**src/rtl/pipe_ctrl.sv**
```systemverilog
// Pipeline sequencing controller: latch enables/flushes, PC control, memory gating,
// run/halt state and saturating stall/redirect counters.
module pipe_ctrl #(
   parameter int CNT_W = 16
) (
   input  logic             CLK,
   input  logic             RST,
   input  logic             ihit,
   input  logic             dhit,
   input  logic             mem_dREN,
   input  logic             mem_dWEN,
   input  logic             mem_taken,
   input  logic             idex_memRead,
   input  logic [4:0]       idex_rt,
   input  logic [4:0]       ifid_rs,
   input  logic [4:0]       ifid_rt,
   input  logic             wb_halt,
   output logic             pc_en,
   output logic             pc_redirect,
   output logic             ifid_en,
   output logic             idex_en,
   output logic             exmem_en,
   output logic             memwb_en,
   output logic             ifid_flush,
   output logic             idex_flush,
   output logic             exmem_flush,
   output logic             imemREN,
   output logic             dmemREN,
   output logic             dmemWEN,
   output logic             halt,
   output logic [CNT_W-1:0] stall_cnt,
   output logic [CNT_W-1:0] flush_cnt
);

   typedef enum logic [1:0] {RUN, DWAIT, HALTED} state_t;

   state_t state;
   logic   dstall;
   logic   luse;
   logic   halted;

   assign dstall = (mem_dREN | mem_dWEN) & ~dhit;
   assign luse   = idex_memRead & (idex_rt != 5'd0) &
                   ((idex_rt == ifid_rs) | (idex_rt == ifid_rt));
   // A reset cycle behaves as RUN even if the register still says HALTED.
   assign halted = (state == HALTED) & ~RST;

   always_comb begin
      pc_en       = 1'b0;
      pc_redirect = 1'b0;
      ifid_en     = 1'b0;
      idex_en     = 1'b0;
      exmem_en    = 1'b0;
      memwb_en    = 1'b0;
      ifid_flush  = 1'b0;
      idex_flush  = 1'b0;
      exmem_flush = 1'b0;
      imemREN     = 1'b0;
      dmemREN     = 1'b0;
      dmemWEN     = 1'b0;
      if (!halted) begin
         imemREN = 1'b1;
         dmemREN = mem_dREN;
         dmemWEN = mem_dWEN;
         if (wb_halt || dstall) begin
            pc_en = 1'b0;
         end else if (mem_taken) begin
            pc_en       = 1'b1;
            pc_redirect = 1'b1;
            ifid_en     = 1'b1;
            idex_en     = 1'b1;
            exmem_en    = 1'b1;
            memwb_en    = 1'b1;
            ifid_flush  = 1'b1;
            idex_flush  = 1'b1;
            exmem_flush = 1'b1;
         end else if (luse) begin
            idex_en    = 1'b1;
            idex_flush = 1'b1;
            exmem_en   = 1'b1;
            memwb_en   = 1'b1;
         end else if (!ihit) begin
            ifid_en    = 1'b1;
            ifid_flush = 1'b1;
            idex_en    = 1'b1;
            exmem_en   = 1'b1;
            memwb_en   = 1'b1;
         end else begin
            pc_en    = 1'b1;
            ifid_en  = 1'b1;
            idex_en  = 1'b1;
            exmem_en = 1'b1;
            memwb_en = 1'b1;
         end
      end
   end

   always_ff @(posedge CLK) begin
      if (RST) begin
         state     <= RUN;
         halt      <= 1'b0;
         stall_cnt <= '0;
         flush_cnt <= '0;
      end else if (state != HALTED) begin
         if (wb_halt) begin
            state <= HALTED;
            halt  <= 1'b1;
         end else if (dstall) begin
            state <= DWAIT;
         end else begin
            state <= RUN;
         end
         if (!pc_en && stall_cnt != '1)
            stall_cnt <= stall_cnt + 1'b1;
         if (pc_redirect && flush_cnt != '1)
            flush_cnt <= flush_cnt + 1'b1;
      end
   end

endmodule

```
**config.mk**
```make
export PLATFORM = asap7
export DESIGN_NAME = pipe_ctrl
export DESIGN_NICKNAME = d
export VERILOG_FILES = /design/src/rtl/pipe_ctrl.sv
export SDC_FILE = /design/constraint.sdc
export NUM_CORES = 1
export LEC_CHECK = 0
export ABC_AREA = 1
export BUFFER_PORTS_ARGS = -buffer_cell BUFx2_ASAP7_75t_R
export CAP_MARGIN = 20
export CORE_MARGIN = 1
export CORE_UTILIZATION = 40
export CORNER = WC
export CTS_CLUSTER_DIAMETER = 50
export CTS_CLUSTER_SIZE = 8
export DETAILED_ROUTE_END_ITERATION = 8
export GPL_ROUTABILITY_DRIVEN = 0
export GPL_TIMING_DRIVEN = 1
export PLACE_DENSITY = 0.65
export REMOVE_ABC_BUFFERS = 1
export SLEW_MARGIN = 20
export SYNTH_ARGS = -nofsm -noshare
export SYNTH_HDL_FRONTEND = slang
export SYNTH_SLANG_ARGS = --single-unit
```
**constraint.sdc**
```tcl
# times in ps, capacitances in fF
create_clock -name CLK -period 530 [get_ports CLK]
set_input_delay 53 -clock CLK [delete_from_list [all_inputs] [get_ports CLK]]
set_output_delay 53 -clock CLK [all_outputs]
set_load 2 [all_outputs]
```
==> results.txt, run 1 <==
Detailed routing placed a total of 303 µm of wire on M3. The fraction of the cycle the final worst path needs is 94.62%. The setup path with the least slack is of type reg -> reg. The die is 11.59 µm tall. The layout has 510 filler cells.

The logs give 0 for the number of buffers inserted by hold repair at cts and 44.45 µW for the reported net switching power. After detailed routing, the number of remaining DRC violations is 0. The number of I/O pins came out at 69.

For the pin with the worst max-slew slack, the measured transition is 160.6 ps. The mean routed wirelength per cell is 1.445 µm, and the clock-pin transition on the worst setup and hold timing paths is 43 ps. Using the TritonRoute via totals, the vias-per-cell ratio works out to 5.675. The number of distinct standard cells referenced by the synthesized netlist was 28. The number of gates resized after CTS was 0. The via count of the first global-routing pass is 2631, and the share of total power consumed by net switching is 32.54%.

The count of synthesis-stage warnings from yosys is 1, and the number of nets in the layout is 404. The tools report the clock latency of the later-clocked register in the worst-skew pair as 76 ps. The worst setup path is captured at a flop.

Of all nets on the critical path, the largest fanout is 7. Counting the buffers created by CTS gives 5. Across the run, the number of max-cap violations was 0. TritonCTS built the clock tree. The detail route stage leaves a number of antenna-violating nets equal to 0.

The finished cells cover 43.90 µm². The initial utilization of the core area, before any placement, comes to 40.74%. The total number of clock tree sinks was 35. Class of the tightest hold or removal check: in -> reg.

Most common cell after layout, fill and taps aside: BUFx2. Row generation in the floorplan step produced 35 rows. For the number of cells in the finished layout apart from fillers, the log shows 449. The internal power of the cells totals 91.62 µW.

Setup repair after global routing left no endpoint under its margin. The run gives 0 as the number of pins with negative max-slew slack in the final report. The tools report the clock group share of total power as 20.4%. VDD sags by at most 1030 µV. After global routing the overflow that remains totals 0.

For this design the ratio of total power to cell area is 3111 nW/µm². For this run, the total global-route usage over all layers was measured as 6.257%. For this run, the register share of the synthesized area comes to 27.73%. The number of antenna diodes is 0. The flow ran to the end, and the final reports show no timing, DRC or antenna violations. The uppermost metal layer occupied by signal nets is M5.

After synthesis, the share of flip-flops with an asynchronous set or reset is 0%. The global-route wire length before repair was 1.116 mm; the leakage power total was 518.7 nW. Including well taps, the total number of placed cells is 441. The design draws 136.6 µW. Measured along the x axis, the die boundary spans 11.59 µm. The post-synthesis area per instance works out to 0.1211 µm². The logs give 134.4 µm² for the die area and 649 µm for the post-detailed-routing wire length. The number of hold-slack violations in the final timing report was 0. Per report_power, the sequential group accounts for 49.2% of the total. In this run, synthesis produced a sequential element count of 35.

The clock arrives with 8.818 ps of skew. In this run the cell area measured after placement is 43.32 µm². The cell count after synthesis came out at 304. The clock tree root buffer cell is BUFx2.

The run gives 2 as the count of H-tree levels built during CTS. For the pin count of the biggest net entering global routing, the log shows 19. The M4 wire length was 41 µm. STA classifies the critical path startpoint as a flop. Once detailed placement completed, the half-perimeter wirelength came to 541.2 µm. The share of post-route cells with drive strength above 1 is 37.20%, and the number of DRC markers after the initial detailed-route iteration is 51. For this run, the detailed router's first-pass iteration total came to 2. The M2 wire length was 250 µm; the maximum clock frequency was 1994 MHz. Compared with the post-synthesis result, the final layout area differs by 19.29%.

The data required time at the worst endpoint was 585 ps; the final count of negative-setup-slack endpoints was 0. The tools report the headroom to the max-slew limit as 49.82%. Counting along the longest clock path gives a buffer depth of 2.

The final period demand of the worst path is 501.5 ps, and the number of I/O port buffers is 68. Leading register cell type out of synthesis: DFFHQNx1. Across all layers, the routed design uses 2548 vias.

In this run the cell area of the synthesized design comes to 36.80 µm². Combinational cells account for 30.4% of the total power. The library cells used most frequently in the layout, excluding fill and tap cells, are 84 x BUFx2, 48 x NOR2x1, 43 x INVx1, 35 x DFFHQNx1, 29 x OAI21x1. The logs give 556 ps for the arrival time reported for the critical path endpoint and 90.32 µm² for the core outline area.
==> stage by stage <==
stage | setup TNS, ps | hold slack (ps) | setup WS (ps) | utilization, %
floorplan | -422.0 | 44.32 | -47.00 | -
finish | 0 | 16.31 | 28.54 | 48.60
detailed placement | 0 | 79.24 | 20.88 | 47.96
global route | 0 | 12.98 | 4.306 | 48.60
global placement | 0 | 78.57 | 26.05 | 47.96
CTS | 0 | 12.85 | 12.75 | 48.52
==> metal layers <==
layer / global-route usage (%) / vias up
M1: - / 1092
M7: 0 / -
M5: 3.110 / 0
M2: 12.99 / 1295
M3: 12.58 / 106
M6: 0 / 0
M4: 1.873 / 55
==> critical path, cell delays in order (launching register included) <==
cell and delay, ps:
DFFHQNx1 109, NOR2x1 33, NAND2x1 26, NOR2x1 32, NAND2x1 50, NOR3x1 52, NAND2x2 39, OAI21x1 28
BUFx2 52, AO21x1 41, NOR2x1 19
==> cell type report <==
| type | count | area, µm² | area share (%) |
|---|---|---|---|
| Sequential cell | 35 | 10.21 | 23.25 |
| Timing Repair Buffer | 79 | 5.774 | 13.15 |
| Inverter | 54 | 2.639 | 6.011 |
| Clock buffer | 6 | 0.4374 | 0.9963 |
| Multi-Input combinational cell | 205 | 22.80 | 51.94 |
| Tap cell | 70 | 2.041 | 4.650 |
==> path summary, 6_finish.rpt <==
check	depth (start not counted)	to	from	slack [ps]
max	10	flush_cnt[14]	flush_cnt[5]	29
min	3	state[1]	wb_halt	16
max reg2reg	10	flush_cnt[14]	flush_cnt[5]	29
min reg2reg	1	stall_cnt[15]	stall_cnt[15]	78
==> synth_stat cells (6+ instances only) <==
cell type	count	area [µm²]
NOR2x1	48	4.199
AND3x1	6	0.5249
INVx2	9	0.5249
INVx1	43	1.881
NAND2x1	27	2.362
DFFHQNx1	35	10.21
XNOR2x2	7	1.123
OAI21x1	29	3.383
AOI21x1	24	2.799
OA21x2	6	0.6124
AO21x1	10	0.8748
XOR2x2	20	3.208
==> state kept, by name (all words and copies together), names as in the netlist <==
signal     flops
flush_cnt     16
stall_cnt     16
state          2
halt           1
==> power groups by stage <==
stage	Combinational, mW	Sequential, mW	Clock [mW]
2_1_floorplan	0.0297	0.0699	0
3_3_place_gp	0.0414	0.0699	0
3_5_place_dp	0.0417	0.0700	0
4_1_cts	0.0419	0.0673	0.0285
5_1_grt	0.0439	0.0674	0.0303
6_report	0.0415	0.0672	0.0279
==> cells by family after synthesis <==
family	synth area share (%)
XOR/XNOR	11.77
buffers and inverters	10.30
flip-flops	27.73
AO/OA/AOI/OAI	20.84
AND/OR/NAND/NOR	29.36
==> repair_timing <==
item / in CTS / in global routing
pin swaps: 1 / 0
setup buffers: 1 / 1
gates cloned: 0 / 0
endpoints found under the setup margin: 1 / 6
Power figures use the tool's default switching activity.
==> run 2: changes to the inputs <==
--- a/config.mk
+++ b/config.mk
@@ -8,15 +8,14 @@
 export ABC_AREA = 1
 export BUFFER_PORTS_ARGS = -buffer_cell BUFx2_ASAP7_75t_R
 export CAP_MARGIN = 20
-export CORE_MARGIN = 1
-export CORE_UTILIZATION = 40
+export CORE_UTILIZATION = 35
 export CORNER = WC
 export CTS_CLUSTER_DIAMETER = 50
 export CTS_CLUSTER_SIZE = 8
 export DETAILED_ROUTE_END_ITERATION = 8
 export GPL_ROUTABILITY_DRIVEN = 0
 export GPL_TIMING_DRIVEN = 1
-export PLACE_DENSITY = 0.65
+export PLACE_DENSITY = 0.58
 export REMOVE_ABC_BUFFERS = 1
 export SLEW_MARGIN = 20
 export SYNTH_ARGS = -nofsm -noshare
==> constraint.sdc (replaced) <==
# times in ps, capacitances in fF
create_clock -name CLK -period 520 [get_ports CLK]
set_input_delay 52 -clock CLK [delete_from_list [all_inputs] [get_ports CLK]]
set_output_delay 52 -clock CLK [all_outputs]
set_load 2 [all_outputs]
==> run 2 against run 1 <==
Net effect:
- global-route usage fell by 0.50 points
- final area rose by 1.2%
- core utilization fell by 5.0 points
- critical path type unchanged
- sequential share of layout area fell by 0.27 points
- flip-flop and latch count did not move
- non-clock buffer count rose by 2
- cell count rose by 1.8%
- via count rose by 0.59%
- combinational power rose by 3%
- setup slack got worse by 0.63 ps
- routed wire length rose by 5.4%
==> results.txt, run 2 (synthesized netlist as in run 1, its figures left out) <==
The number of buffers inserted by hold repair at cts came out at 0 (unchanged). The run gives 0 (unchanged) as the number of violations of the max-capacitance limit. In this run the critical register-to-register path is launched from flush_cnt[0]. The post-detailed-routing wire length is 684 µm (+5.4%).

Clock skew after layout: 8.039 ps (-0.7787 ps). The run gives 0 (unchanged) as the final count of negative-setup-slack endpoints. The half-perimeter wire length after placement is 559.7 µm (+3.4%).

Relative contribution of combinational cells to total power: 29.0% (-1.4 points). Tracing the worst setup path back leads to its startpoint at flush_cnt[0]. The run gives 457 (+1.8%) as the number of cells in the finished layout apart from fillers. The sequential power share came out at 46.6% (-2.6 points).

In this run the most critical hold path is launched from wb_halt. The worst setup path is captured at a flop. TritonCTS built the clock tree. The core outline area was 102.0 µm² (+13%). The tools report the core occupancy in the finished layout as 43.56% (-5.0 points). The die area is 150.1 µm² (+12%). The number of I/O port buffers is 68 (unchanged). The logs give 1176 µV (+14%) for the largest voltage drop on the vdd net and 2643 (+0.46%) for the via count of the first global-routing pass.

The number of hold-slack violations in the final timing report was 0 (unchanged); the layout-stage area growth over the synthesis result was 20.68%. The pin count of the biggest net entering global routing is 19 (unchanged). The data required time at the worst endpoint is 575 ps (-10 ps), and the fraction of the cycle the final worst path needs is 94.63% (about the same).

The global-route congestion overflow total was 0 (unchanged). The number of optimization iterations in the first detailed-route pass was 3 (+1). In the final layout, the registers with the most flip-flops are flush_cnt (16), stall_cnt (16), state (2).

The number of routed nets with antenna violations came out at 0 (unchanged). The clock-pin transition on the worst setup and hold timing paths was 53 ps (+10 ps). The share of post-route cells with drive strength above 1 is 37.86% (+0.66 points). The internal power is 99.01 µW (+8.1%), and the TritonCTS buffer count is 5 (unchanged). The leakage power total came out at 526.3 nW (+1.5%). The global-route wire length before repair was 1.146 mm (+2.7%); the number of DRC markers after the initial detailed-route iteration was 21 (-59%). Residual DRC count: 0 (unchanged). The run finished with clean final reports. The transition at the pin with the smallest max-transition slack is 170.8 ps (+10.24 ps), and the share of total power consumed by net switching is 32.37% (-0.17 points).

The biggest fanout along the worst timing path was 8 (+1); the overall via count from detail_route was 2563 (+0.59%). The final period demand of the worst path was 492.1 ps (-9.370 ps); the total number of clock tree sinks was 35 (unchanged). For the number of nets in the layout, the log shows 406 (+0.50%). Leaving out fill and tap cells, the most frequent cells in the layout are 85 x BUFx2, 48 x NOR2x1, 43 x INVx1, 35 x DFFHQNx1, 29 x OAI21x1. The tightest min-delay check is of the in -> reg type.

The arrival time reported for the critical path endpoint was 547 ps (-10 ps). STA classifies the critical path startpoint as a flop. The number of cells after detailed placement came out at 447 (+1.4%). Setup repair after global routing left no endpoint under its margin.

Mean routed wirelength per cell: 1.497 µm (+3.5%). For the count of H-tree levels built during CTS, the log shows 2 (unchanged). The number of vias per cell was 5.608 (-1.2%); the number of antenna diodes was 0 (unchanged).

The clock latency of the later-clocked register in the worst-skew pair was 78 ps (+2 ps). The number of pins with negative max-slew slack in the final report was 0 (unchanged). The most common cell after layout, fill and taps aside was BUFx2. The starting utilization of the core area was 36.09% (-4.6 points).

The setup slack of the worst register-to-register path was 28 ps (about the same); the height of the die was 12.25 µm (+5.7%). The tools report the buffer levels on the longest clock path as 2 (unchanged). The number of fill cells is 567 (+11%), and the reported net switching power is 47.65 µW (+7.2%). The total routing resource utilization after global routing is 5.755% (-0.50 points). The headroom to the max-slew limit was 46.62% (-3.2 points). The number of I/O pins was 69 (unchanged); the maximum clock frequency was 2032 MHz (+1.9%). The power density over cell area is 3314 nW/µm² (+6.5%). The run gives 37 (+5.7%) as the number of placement rows. By startpoint and endpoint, the worst setup path is classified as reg -> reg.

The clock group share of total power was 24.5% (+4.1 points); the die span in x was 12.25 µm (+5.7%). Clock tree synthesis selected as its root buffer the cell BUFx2.
-- run 2: repair_timing --
action                     in CTS  in global routing
pin swaps                       1                  0
gates resized for setup         0                  1
setup endpoints to repair       1                  9
setup buffers                   1                  1
-- run 2: final cells by class --
| class | count | area [µm²] | area share, % |
|---|---|---|---|
| inverter | 54 | 2.639 | 5.942 |
| timing repair buffer | 81 | 5.934 | 13.36 |
| multi-input combinational | 205 | 22.80 | 51.35 |
| sequential | 35 | 10.21 | 22.98 |
| tap | 74 | 2.158 | 4.859 |
| clock buffer | 8 | 0.6707 | 1.510 |
-- run 2: worst paths after layout --
| check | to | cells after the start |
|---|---|---|
| hold / removal | state[1] | 3 |
| setup reg to reg | flush_cnt[5] | 9 |
| hold reg to reg | stall_cnt[15] | 1 |
| setup / recovery | flush_cnt[5] | 9 |
-- run 2: through the flow --
stage	hold WS (ps)	total power, mW	setup WS (ps)	cell area [µm²]	setup TNS [ps]
6_report	9.559	0.1472	27.91	44.41	0
5_1_grt	6.680	0.1528	1.278	44.41	0
4_1_cts	7.725	0.1485	12.16	44.32	0
3_5_place_dp	80.04	0.1142	20.79	43.58	0
3_3_place_gp	79.11	0.1139	29.56	43.58	0
2_1_floorplan	43.32	0.1015	-57.00	35.65	-602.0
-- run 2: power groups by stage --
| stage | Clock, mW | Combinational (mW) | Sequential, mW |
|---|---|---|---|
| 2_1_floorplan | 0 | 0.0303 | 0.0712 |
| 3_3_place_gp | 0 | 0.0426 | 0.0713 |
| 3_5_place_dp | 0 | 0.0428 | 0.0713 |
| 4_1_cts | 0.0368 | 0.0431 | 0.0686 |
| 5_1_grt | 0.0387 | 0.0453 | 0.0688 |
| 6_report | 0.0360 | 0.0426 | 0.0686 |
-- run 2: metal layers --
metal	up-vias	wire length [µm]	GRT usage, %
M3	110	318	11.56
M5	0	53	2.764
M2	1300	265	11.94
M7	-	0	0
M4	55	46	1.818
M6	0	0	0
M1	1098	-	-
-- run 2: critical path: stages, from the launching register on --
cell and delay, ps:
DFFHQNx1 100, NOR2x1 30, NAND2x1 33, NOR2x1 31, NAND2x1 43, NOR3x1 51
NAND2x2 40, NOR2x1 58, OR3x1 62, AOI21x1 19
==> run 3: changes to the inputs <==
==> constraint.sdc (replaced) <==
# times in ps, capacitances in fF
create_clock -name CLK -period 520 [get_ports CLK]
set_input_delay 104 -clock CLK [delete_from_list [all_inputs] [get_ports CLK]]
set_output_delay 104 -clock CLK [all_outputs]
set_load 2 [all_outputs]
==> run 3 against run 2 <==
Net effect:
- combinational power grew 2%
- sequential power barely moved
- clock power is 8.6% higher
- worst hold slack better by 49 ps
- routed wire length down 0.29%
- largest power group unchanged
- non-clock buffer count is 3 higher
- die area is the same
- critical endpoint is now idex_flush
- sequential share of layout area is 0.28 points lower
- final area rose by 1.2%
- via count down 1.3%
- cell count is 0.66% higher
==> results.txt, run 3 (synthesized netlist as in run 1, its figures left out) <==
The worst setup path is captured at an output port. The share of post-route cells with drive strength above 1 is 38.86% (+1.0 points). Power density over cell area: 3364 nW/µm² (+1.5%). The critical path's largest stage delay was 89 ps (-10 ps); the headroom to the max-slew limit was 47.40% (+0.78 points).

The cell that appears most often on the critical path is NAND2x2. The layout-stage area growth over the synthesis result is 22.15%, and the count of H-tree levels built during CTS is 2 (unchanged). The number of I/O port buffers is 68 (unchanged). Setup repair after global routing could not meet its margin everywhere. For the relative contribution of combinational cells to total power, the log shows 28.8% (-0.2 points). TritonCTS built the clock tree.

The tools report the sequential power share as 45.3% (-1.3 points). The overall via count from detail_route is 2529 (-1.3%), and the buffer levels on the longest clock path is 2 (unchanged). For the residual DRC count, the log shows 0 (unchanged). The area used by sequential logic in the layout is 10.21 µm² (unchanged), and the number of vias per cell is 5.498 (-2.0%).

The die span in x was 12.25 µm (unchanged). The logs give 409 (+0.74%) for the number of nets in the layout and 2008 MHz (-1.2%) for the maximum clock frequency. The pin count of the biggest net entering global routing is 19 (unchanged). The starting utilization of the core area is 36.09% (unchanged), and the total number of clock tree sinks is 35 (unchanged). Class of the tightest hold or removal check: in -> reg. The fraction of the cycle the final worst path needs works out to 95.79% (+1.2 points). The run gives 25.9% (+1.4 points) as the clock group share of total power. For the number of fill cells, the log shows 557 (-1.8%). Clock latency of the later-clocked register in the worst-skew pair: 81 ps (+3 ps). The tools report the core outline area as 102.0 µm² (unchanged).

The library cell used most frequently in the layout, excluding fill and tap cells, is BUFx2. The arrival time reported for the critical path endpoint came out at 394 ps (-152 ps). The data required time at the worst endpoint is 416 ps (-159 ps), and the number of pins with negative max-slew slack in the final report is 0 (unchanged). For the largest voltage drop on the vdd net, the log shows 1356 µV (+15%).

The number of violations of the max-capacitance limit came out at 0 (unchanged). The global-route wire length before repair is 1.140 mm (-0.52%). STA classifies the critical path startpoint as a flop. The tools report the reported net switching power as 49.68 µW (+4.3%). The largest registers in the layout are flush_cnt (16), stall_cnt (16), state (2). The biggest fanout along the worst timing path came out at 5 (-3). Clock tree root buffer cell: BUFx2. The run gives 37 (unchanged) as the number of placement rows. Clock-pin transition on the worst setup and hold timing paths: 55 ps (about the same). The global-route congestion overflow total came out at 0 (unchanged).

The mean routed wirelength per cell was 1.483 µm (-0.94%); the share of total power consumed by net switching was 32.86% (+0.49 points). The final count of negative-setup-slack endpoints was 0 (unchanged). The TritonCTS buffer count came out at 5 (unchanged). The die area is 150.1 µm² (unchanged), and the total routing resource utilization after global routing is 5.812% (+0.057 points). The tools report the post-detailed-routing wire length as 682 µm (-0.29%). The power consumption was 151.2 µW (+2.7%). Walking the worst path, the cells encountered are INVx2 -> NOR2x2 -> NAND2x2 -> AND3x4 -> NAND2x2 -> INVx4 -> AO21x1 -> BUFx2. For the leakage power total, the log shows 538.6 nW (+2.3%). The clock skew after layout is 10.20 ps (+2.160 ps), and the transition at the pin with the smallest max-transition slack is 168.3 ps (-2.493 ps). The final-layout setup total negative slack came out at 0 ps (unchanged). The logs give 38 (+81%) for the number of DRC markers after the initial detailed-route iteration and 3 (unchanged) for the number of optimization iterations in the first detailed-route pass. The final period demand of the worst path is 498.1 ps (+6.040 ps), and the height of the die is 12.25 µm (unchanged).

The number of hold-slack violations in the final timing report was 0 (unchanged). The number of buffers inserted by hold repair at cts came out at 0 (unchanged). The number of routed nets with antenna violations is 0 (unchanged).

The path type of the worst setup path is reg -> out. Number of antenna diodes: 0 (unchanged). The slowest library cell on the worst path is DFFHQNx1. The number of I/O pins came out at 69 (unchanged). Internal power: 101.0 µW (+2.0%). The area occupied by multi-input gates was 22.92 µm² (+0.51%). The flow ran to the end, and the final reports show no timing, DRC or antenna violations. The run gives 567.8 µm (+1.4%) as the half-perimeter wire length after placement. Leaving out fill and tap cells, the most frequent cells in the layout are 84 x BUFx2, 48 x NOR2x1, 42 x INVx1, 35 x DFFHQNx1, 29 x OAI21x1.

For the via count of the first global-routing pass, the log shows 2563 (-3.0%).
==> run 3: cell count changes in the layout (fill, tap and decap cells not counted) <==
cell,previous run,this run
BUFx10,0,1
INVx5,0,1
AND3x1,6,5
BUFx6f,0,1
BUFx4f,2,0
INVx3,0,2
AND3x4,0,1
BUFx3,2,4
INVx1,43,42
BUFx2,85,84
==> run 3: power by group through the flow <==
stage | Clock (mW) | Sequential, mW | Combinational, mW
final | 0.0391 | 0.0685 | 0.0435
after floorplan | 0 | 0.0712 | 0.0303
after CTS | 0.0402 | 0.0686 | 0.0439
after detailed placement | 0 | 0.0713 | 0.0436
after global placement | 0 | 0.0712 | 0.0433
after global routing | 0.0419 | 0.0688 | 0.0462
==> run 3: final cells by class <==
type,instances,share of cell area [%]
Multi-Input combinational cell,205,50.99
Sequential cell,35,22.71
Timing Repair Buffer,84,13.92
Inverter,54,5.936
Tap cell,74,4.801
Clock buffer,6,1.265
Clock inverter,2,0.3892
==> run 3: critical path: cells and delay by family, from the launching register on <==
family / cells / cell delay [ps]
DFF: 1 / 89
and+or+nand+nor: 4 / 119
AOI/OAI and AO/OA: 1 / 34
buffers and inverters: 3 / 71
==> run 3: final timing paths <==
kind,startpoint,end,slack [ps],cells after the start
max,state[0],idex_flush,22,8
min,wb_halt,state[1],58,3
max reg2reg,flush_cnt[1],flush_cnt[9],41,10
min reg2reg,stall_cnt[15],stall_cnt[15],78,1
==> run 3: per-stage QoR <==
stage	hold WS (ps)	setup slack (ps)	instance area (µm²)	utilization (%)	instances
2_1_floorplan	75.07	-57.00	35.65	-	294
3_3_place_gp	79.11	32.86	43.90	43.06	451
3_5_place_dp	79.71	31.40	43.90	43.06	451
4_1_cts	55.77	2.134	44.75	43.89	459
5_1_grt	55.26	-1.569	44.95	44.09	460
6_report	58.43	21.87	44.95	44.09	460
==> run 3: repair_timing <==
item	CTS	global route
setup buffers	1	1
pin swaps	0	1
setup endpoints to repair	6	7
cloned	0	0
gates resized for setup	5	3
==> run 3: layer usage <==
metal	global-route usage (%)	vias to the layer above	wire, µm
M4	1.738	55	41
M2	12.51	1270	264
M7	0	-	0
M1	-	1104	-
M6	0	0	0
M5	2.128	0	40
M3	11.86	100	335
